--- src/rtl/mem_stage.sv ---
// RV32I memory stage: issues data-memory requests, builds store masks, stalls
// on outstanding accesses and registers MEM/WB. Option: MISALIGN_CHECK_EN.
package mem_stage_pkg;
    typedef enum logic [3:0] {
        alu_out  = 4'd0,
        br_en    = 4'd1,
        u_imm    = 4'd2,
        lw       = 4'd3,
        pc_plus4 = 4'd4,
        lb       = 4'd5,
        lbu      = 4'd6,
        lh       = 4'd7,
        lhu      = 4'd8
    } regfilemux_sel_t;
endpackage

module mem_stage
    import mem_stage_pkg::*;
(
    input  logic            clk,
    input  logic            rst,
    input  logic            ex_mem_valid,
    input  logic [4:0]      ex_mem_rd,
    input  regfilemux_sel_t ex_mem_regfile_sel,
    input  logic            ex_mem_mem_read,
    input  logic            ex_mem_mem_write,
    input  logic [2:0]      ex_mem_store_funct3,
    input  logic [31:0]     ex_mem_alu_out,
    input  logic [31:0]     ex_mem_rs2_out,
    output logic            dmem_read,
    output logic            dmem_write,
    output logic [31:0]     dmem_address,
    output logic [31:0]     dmem_wdata,
    output logic [3:0]      dmem_mbe,
    input  logic [31:0]     dmem_rdata,
    input  logic            dmem_resp,
    output logic            stall_mem,
    output logic            mem_wb_valid,
    output logic [4:0]      mem_wb_rd,
    output regfilemux_sel_t mem_wb_regfile_sel,
    output logic [31:0]     mem_wb_alu_out,
    output logic [31:0]     mem_wb_mem_out,
`ifdef MISALIGN_CHECK_EN
    output logic            misaligned_flag,
`endif
    output logic            flush_mem_wb
);

    typedef enum logic {
        IDLE   = 1'b0,
        ACCESS = 1'b1
    } state_t;

    state_t state, state_next;

    localparam logic [2:0] FUNCT3_SB = 3'b000;
    localparam logic [2:0] FUNCT3_SH = 3'b001;

    function automatic logic [3:0] store_mbe(input logic [2:0] funct3,
                                             input logic [1:0] addr);
        case (funct3)
            FUNCT3_SB: return 4'b0001 << addr;
            FUNCT3_SH: return 4'b0011 << {addr[1], 1'b0};
            default:   return 4'b1111;
        endcase
    endfunction

    function automatic logic [31:0] store_wdata(input logic [2:0]  funct3,
                                                input logic [31:0] rs2);
        case (funct3)
            FUNCT3_SB: return {4{rs2[7:0]}};
            FUNCT3_SH: return {2{rs2[15:0]}};
            default:   return rs2;
        endcase
    endfunction

`ifdef MISALIGN_CHECK_EN
    // Word ops need addr[1:0]==0, halfword ops need addr[0]==0; bytes never trap.
    function automatic logic is_misaligned(input logic            rd_op,
                                           input logic            wr_op,
                                           input regfilemux_sel_t sel,
                                           input logic [2:0]      funct3,
                                           input logic [1:0]      addr);
        logic bad;
        bad = 1'b0;
        if (rd_op) begin
            case (sel)
                lw:      bad = (addr != 2'b00);
                lh, lhu: bad = addr[0];
                default: bad = 1'b0;
            endcase
        end else if (wr_op) begin
            case (funct3)
                FUNCT3_SH: bad = addr[0];
                FUNCT3_SB: bad = 1'b0;
                default:   bad = (addr != 2'b00);
            endcase
        end
        return bad;
    endfunction
`endif

    logic raw_op;
    logic misaligned;
    logic mem_op;

    assign raw_op = ex_mem_valid & (ex_mem_mem_read | ex_mem_mem_write);

`ifdef MISALIGN_CHECK_EN
    assign misaligned = raw_op & is_misaligned(ex_mem_mem_read, ex_mem_mem_write,
                                               ex_mem_regfile_sel, ex_mem_store_funct3,
                                               ex_mem_alu_out[1:0]);
`else
    assign misaligned = 1'b0;
`endif

    assign mem_op = raw_op & ~misaligned;

    // ---- Stage boundary: EX/MEM fields -> data-memory request ----
    assign dmem_read    = ex_mem_mem_read  & mem_op;
    assign dmem_write   = ex_mem_mem_write & mem_op;
    assign dmem_address = {ex_mem_alu_out[31:2], 2'b00};
    assign dmem_wdata   = store_wdata(ex_mem_store_funct3, ex_mem_rs2_out);
    assign dmem_mbe     = ex_mem_mem_write ? store_mbe(ex_mem_store_funct3, ex_mem_alu_out[1:0])
                                           : 4'b1111;
    assign stall_mem    = mem_op & ~dmem_resp;

    always_comb begin
        state_next = state;
        case (state)
            IDLE: begin
                if (mem_op && !dmem_resp) begin
                    state_next = ACCESS;
                end
            end
            ACCESS: begin
                // A response without a live op is stray and must not end the access.
                if (mem_op && dmem_resp) begin
                    state_next = IDLE;
                end
            end
            default: state_next = IDLE;
        endcase
    end

    always_ff @(posedge clk) begin
        if (rst) begin
            state <= IDLE;
        end else begin
            state <= state_next;
        end
    end

    // ---- Stage boundary: MEM/WB register ----
    always_ff @(posedge clk) begin
        if (rst) begin
            mem_wb_valid       <= 1'b0;
            mem_wb_rd          <= 5'd0;
            mem_wb_regfile_sel <= alu_out;
            mem_wb_alu_out     <= 32'd0;
            mem_wb_mem_out     <= 32'd0;
        end else if (stall_mem) begin
            mem_wb_valid <= 1'b0;
        end else begin
            mem_wb_valid       <= ex_mem_valid & ~misaligned;
            mem_wb_rd          <= ex_mem_rd;
            mem_wb_regfile_sel <= ex_mem_regfile_sel;
            mem_wb_alu_out     <= ex_mem_alu_out;
            mem_wb_mem_out     <= (dmem_read && dmem_resp) ? dmem_rdata : 32'd0;
        end
    end

`ifdef MISALIGN_CHECK_EN
    always_ff @(posedge clk) begin
        if (rst) begin
            misaligned_flag <= 1'b0;
        end else if (misaligned) begin
            misaligned_flag <= 1'b1;
        end
    end
`endif

    assign flush_mem_wb = ~mem_wb_valid;

endmodule

--- config.mk ---
export PLATFORM = asap7
export DESIGN_NAME = mem_stage
export DESIGN_NICKNAME = d
export VERILOG_FILES = /design/src/rtl/mem_stage.sv
export SDC_FILE = /design/constraint.sdc
export NUM_CORES = 1
export LEC_CHECK = 0
export BUFFER_PORTS_ARGS = -buffer_cell BUFx4_ASAP7_75t_R
export CORE_UTILIZATION = 45
export CORNER = TC
export CTS_BUF_LIST = BUFx4_ASAP7_75t_R BUFx8_ASAP7_75t_R
export CTS_CLUSTER_SIZE = 20
export DETAILED_ROUTE_END_ITERATION = 12
export GPL_ROUTABILITY_DRIVEN = 0
export PLACE_DENSITY = 0.83
export SYNTH_ARGS = -nofsm -noshare
export SYNTH_HDL_FRONTEND = slang
export SYNTH_SLANG_ARGS = --single-unit
--- constraint.sdc ---
# times in ps, capacitances in fF
create_clock -name clk -period 210 [get_ports clk]
set_input_delay 21 -clock clk [delete_from_list [all_inputs] [get_ports clk]]
set_output_delay 21 -clock clk [all_outputs]
set_load 0.5 [all_outputs]
# Word-level counts from Yosys, hierarchy flattened
# Cells that the tools add are included.
[word_totals]
latchBits = 0
input_bits = 114
out_inout_bits = 146
ram_bits = 0
rom_bits = 0
ff_bits = 74
word_cells = 22
memories = 0
[op_classes]
shift = 2
n_eq_ne = 1
bitwise_logic = 7
n_lt_le_gt_ge = 0
n_div = 0
multipliers = 0
addsub = 0
muxes = 4
reduce_logical = 3
[op_table]
columns = ["op", "count"]
rows = [
  ["$pmux W32 S2", 1],
  ["$mux W32", 1],
  ["$pmux W4 S2", 1],
  ["$and A1 B1 Y1", 4],
  ["$mux W4", 1],
  ["$shl A1 B2 Y4 const A", 1],
  ["$shl A2 B2 Y4 const A", 1],
  ["$eq A3 B1 Y1 const B", 1],
  ["$logic_not A3 Y1", 1],
  ["$not A1 Y1", 2],
  ["$reduce_or A2 Y1", 1],
  ["$logic_and A1 B1 Y1", 1],
  ["$or A1 B1 Y1", 1],
]

# Logic depth before layout (Yosys ltp)
[depth]
word_depth = 5
ltp_mapped = 5
mapped_depth_nobuf = 3

# Worst setup path after synthesis
# Ideal clock, no wire load.
[synth_path]
path_type = "input -> register"
from = "input port dmem_resp"
to = "register mem_wb_mem_out[10]"
path_stages = 4
path_slack_ps = 49.4
n_path_buf = 2
required_ps = 189.5
arrival_time_ps = 140.1
setup_ps = 20.5
cell_sequence = "BUFx3 AND4x1 BUFx2 AO32x1"
[synth_via]
elab_chain_len = 2
elab_cells_between_ends = 4
classes_between = "1 x mux; 2 x bitwise; 1 x reduce/logical"
[synth_rtl]
columns = ["element", "line_no", "source"]
rows = [
  ["start, declared", "36", "input logic dmem_resp,"],
  ["$logic_and A1 B1 Y1 or $not A1 Y1 (tied branches)", "169, 126", ""],
  ["$mux W32 or $and A1 B1 Y1 (tied branches)", "169, 126", ""],
  ["end signal, assigned", "169", "mem_wb_mem_out <= (dmem_read && dmem_resp) ? dmem_rdata : 32'd0;"],
  ["end, declared", "42", "output logic [31:0] mem_wb_mem_out,"],
]
# Parallel ways exist; a longest one is shown, timed or not.
# A chain may end at the register's enable or synchronous reset.

# Worst setup path in the final report
[layout_path]
from = "input port ex_mem_mem_write"
to = "output port stall_mem"
[layout_via]
elab_chain_len = 3
[layout_rtl]
columns = ["element", "line_no", "source"]
rows = [
  ["start, declared", "26", "input logic ex_mem_mem_write,"],
  ["$or A1 B1 Y1", "107", "assign raw_op = ex_mem_valid & (ex_mem_mem_read | ex_mem_mem_write);"],
  ["$and A1 B1 Y1", "107", ""],
  ["$and A1 B1 Y1", "126", "assign stall_mem = mem_op & ~dmem_resp;"],
  ["end, declared", "37", "output logic stall_mem,"],
]
# No other way between the ends.

==> flow_summary.toml <==
[sta]
clock_skew_ps = 0
clock.fmax_mhz = 4990
finalCritPeriodShare_pct = 95.4
drv_slew = 0
finalWorstSetupSlack_ps = 9.62
tightestPinTransition_ps = 108
setup_violations = 0
fin_crit_ps = 200
finalSetupTns_ps = 0
hold_viol = 0
max_slew_margin_pct = 66.2
rsz0062_at_grt = "false"

[finish]
final_cells = 823
diodes = 0
final_util_pct = 76.2
drive_gt1_share_pct = 64.0
mostFrequentLayoutCell = "BUFx4"
layout_common_cells = "BUFx4 (265), BUFx2 (105), INVx1 (77), DFFHQNx1 (74), OA211x2 (43)"
finalNetCount = 854
area_growth_pct = 66.3
fillers = 535

[synthesis]
yosysTopAreaCell = "DFFHQNx1"
synth_seq_cells = 74
synth_cells = 425
ys_seq_area_share_pct = 42.3
yosys_warnings = 1
synth_cell_types = 19
yosysTopAreaCellShare_pct = 42.3
syn_area_per_cell_sq_um = 0.120
yosys-top-cells-area = "DFFHQNx1 (42%), OA211x2 (9.8%), BUFx2 (9.0%)"
syn-cell-area_sq_um = 51.0

[grt]
use_m2_pct = 23.6
top_usage_layer = "M3"
grt.m3_usage_pct = 24.0
grt_use_total_pct = 12.2
use_m4_pct = 5.35
grt_max_degree = 75
grt_pass1_wl_mm = 2.54
grt_pass1_vias = 5276
grt.overflow.total = 0

[routing]
routed-via-count = 5341
firstDrtPassIters = 4
drt-total-wl_mm = 1.63
routedWlPerCell_um = 1.98
m4_length_um = 206
drc = 0
routed_via_density = 6.49
drtAntennaViolNets = 0
wl_m2_um = 503
drt_iter0_drc = 84
wl_m3_um = 756

[clock_network]
htreeDepth = 3
post-cts-setup-buffer-count = 0
cts_buffers = 9
clockBufferDepth = 2
clk_latency_ps = 62
root_buffer = "BUFx4"
clk_pin_slew_worst_paths_ps = 25
cts_tree = "done"
cts.sinks = 74

[floorplanning]
ios = 260
core_sq_um = 111
die_area_sq_um = 160
dieWidth_um = 12.7
initial_core_util_pct = 45.8
die_h_um = 12.7
rows = 39

[placed_design]
dp_hpwl_mm = 1.19
post-place-ws_ps = 12.3
placed_cells = 702
io_buffers = 257

[worst_setup_path]
cp.buffers_inverters = 3
cp-end-kind = "output port"
startpoint_type = "input pin"
crit_required_ps = 189
critPathArrivalTime_ps = 179
crit_slowest_cell = "BUFx6f"
max_stage_delay_ps = 39
critical_path.cell_chain = "BUFx4 -> NOR2x2 -> NOR3x1 -> BUFx6f -> BUFx4f"
cp_max_fo = 68
path_delay_family = "buffers and inverters"
crit_type = "in -> out"

[worst_hold_path]
hold_class = "in -> reg"

[power]
ir_worst_vdd_v = 0.00567
p_per_area_mw_per_mm2 = 11800
totalPowerFinal_uw = 1010
p_leak_uw = 0.0832

[run]
cap_violations = 0

[outcome]
status = "finished, final reports clean"
-- through the flow --
step	instance area, sq um	hold WS, ps
2_1_floorplan	51.1	28.0
3_3_place_gp	75.3	52.4
3_5_place_dp	75.3	52.8
4_1_cts	84.7	0.209
5_1_grt	84.9	0.570
6_report	84.9	3.71
-- logic make-up (layout without fill, tap and decap cells) --
group           after synthesis  count (layout)  share of synthesized area (%)
buf+inv                     154             473                           18.3
simple gates                 86              86                           16.2
compound gates              110             110                           23.1
flops                        74              74                           42.3
other cells                   1               2                         0.0857
-- cell type report --
cell class                      instances  area (sq um)  share of cell area, %
Clock buffer                           10          1.09                   1.29
Clock inverter                          6         0.816                  0.962
Inverter                               79          3.48                   4.11
Multi-Input combinational cell        196          20.1                   23.7
Sequential cell                        74          21.6                   25.4
Tap cell                               78          2.27                   2.68
Tie cell                                2        0.0875                  0.103
Timing Repair Buffer                  378          35.5                   41.8
-- Yosys cell counts (all sizes together) --
master and n:
DFFHQN 74, AND4 1, AND2 35, BUF 75, OR2 2, NAND2 2, TIELO 1, OA211 43
OR4 41, OR3 1, AO21 35, AO32 32, INV 79, NOR3 1, NOR2 3
-- routing by layer --
| metal | share of wire, % | up-vias |
|---|---|---|
| M7 | 0 | - |
| M5 | 10 | 2 |
| M1 | - | 2054 |
| M2 | 31 | 2613 |
| M3 | 46 | 490 |
| M4 | 13 | 180 |
| M6 | 0 | 2 |
-- worst register-to-register path: cells and delay by family, from the launching register on --
family	cells	stage delay, ps
DFF	1	54
and+or+nand+nor	1	37
AOI/OAI and AO/OA	1	37
buffers and inverters	1	12
-- what timing repair did --
item	4_1_cts	5_1_grt
hold buffers	102	3
setup endpoints to repair	0	1
hold endpoints to repair	73	3
resized for setup	0	1
-- sequential cells by signal, indices dropped and copies added, names as in the netlist --
name,count
mem_wb_mem_out,32
mem_wb_alu_out,32
mem_wb_rd,5
mem_wb_valid,1
mem_wb_regfile_sel,4
-- power by group --
group	switching (uW)	internal, uW
sequential	5.79	435
clock	166	110
combinational	95.5	192
total	268	738
-- worst paths after layout --
kind                      startpoint            endpoint  slack, ps  depth (start not counted)
setup reg to reg  mem_wb_alu_out[16]  mem_wb_alu_out[16]         69                          3
hold reg to reg   mem_wb_mem_out[31]  mem_wb_mem_out[31]         67                          2
setup / recovery    ex_mem_mem_write           stall_mem         10                          5
hold / removal          ex_mem_valid        mem_wb_valid          4                          2
Power figures use the tool's default switching activity.
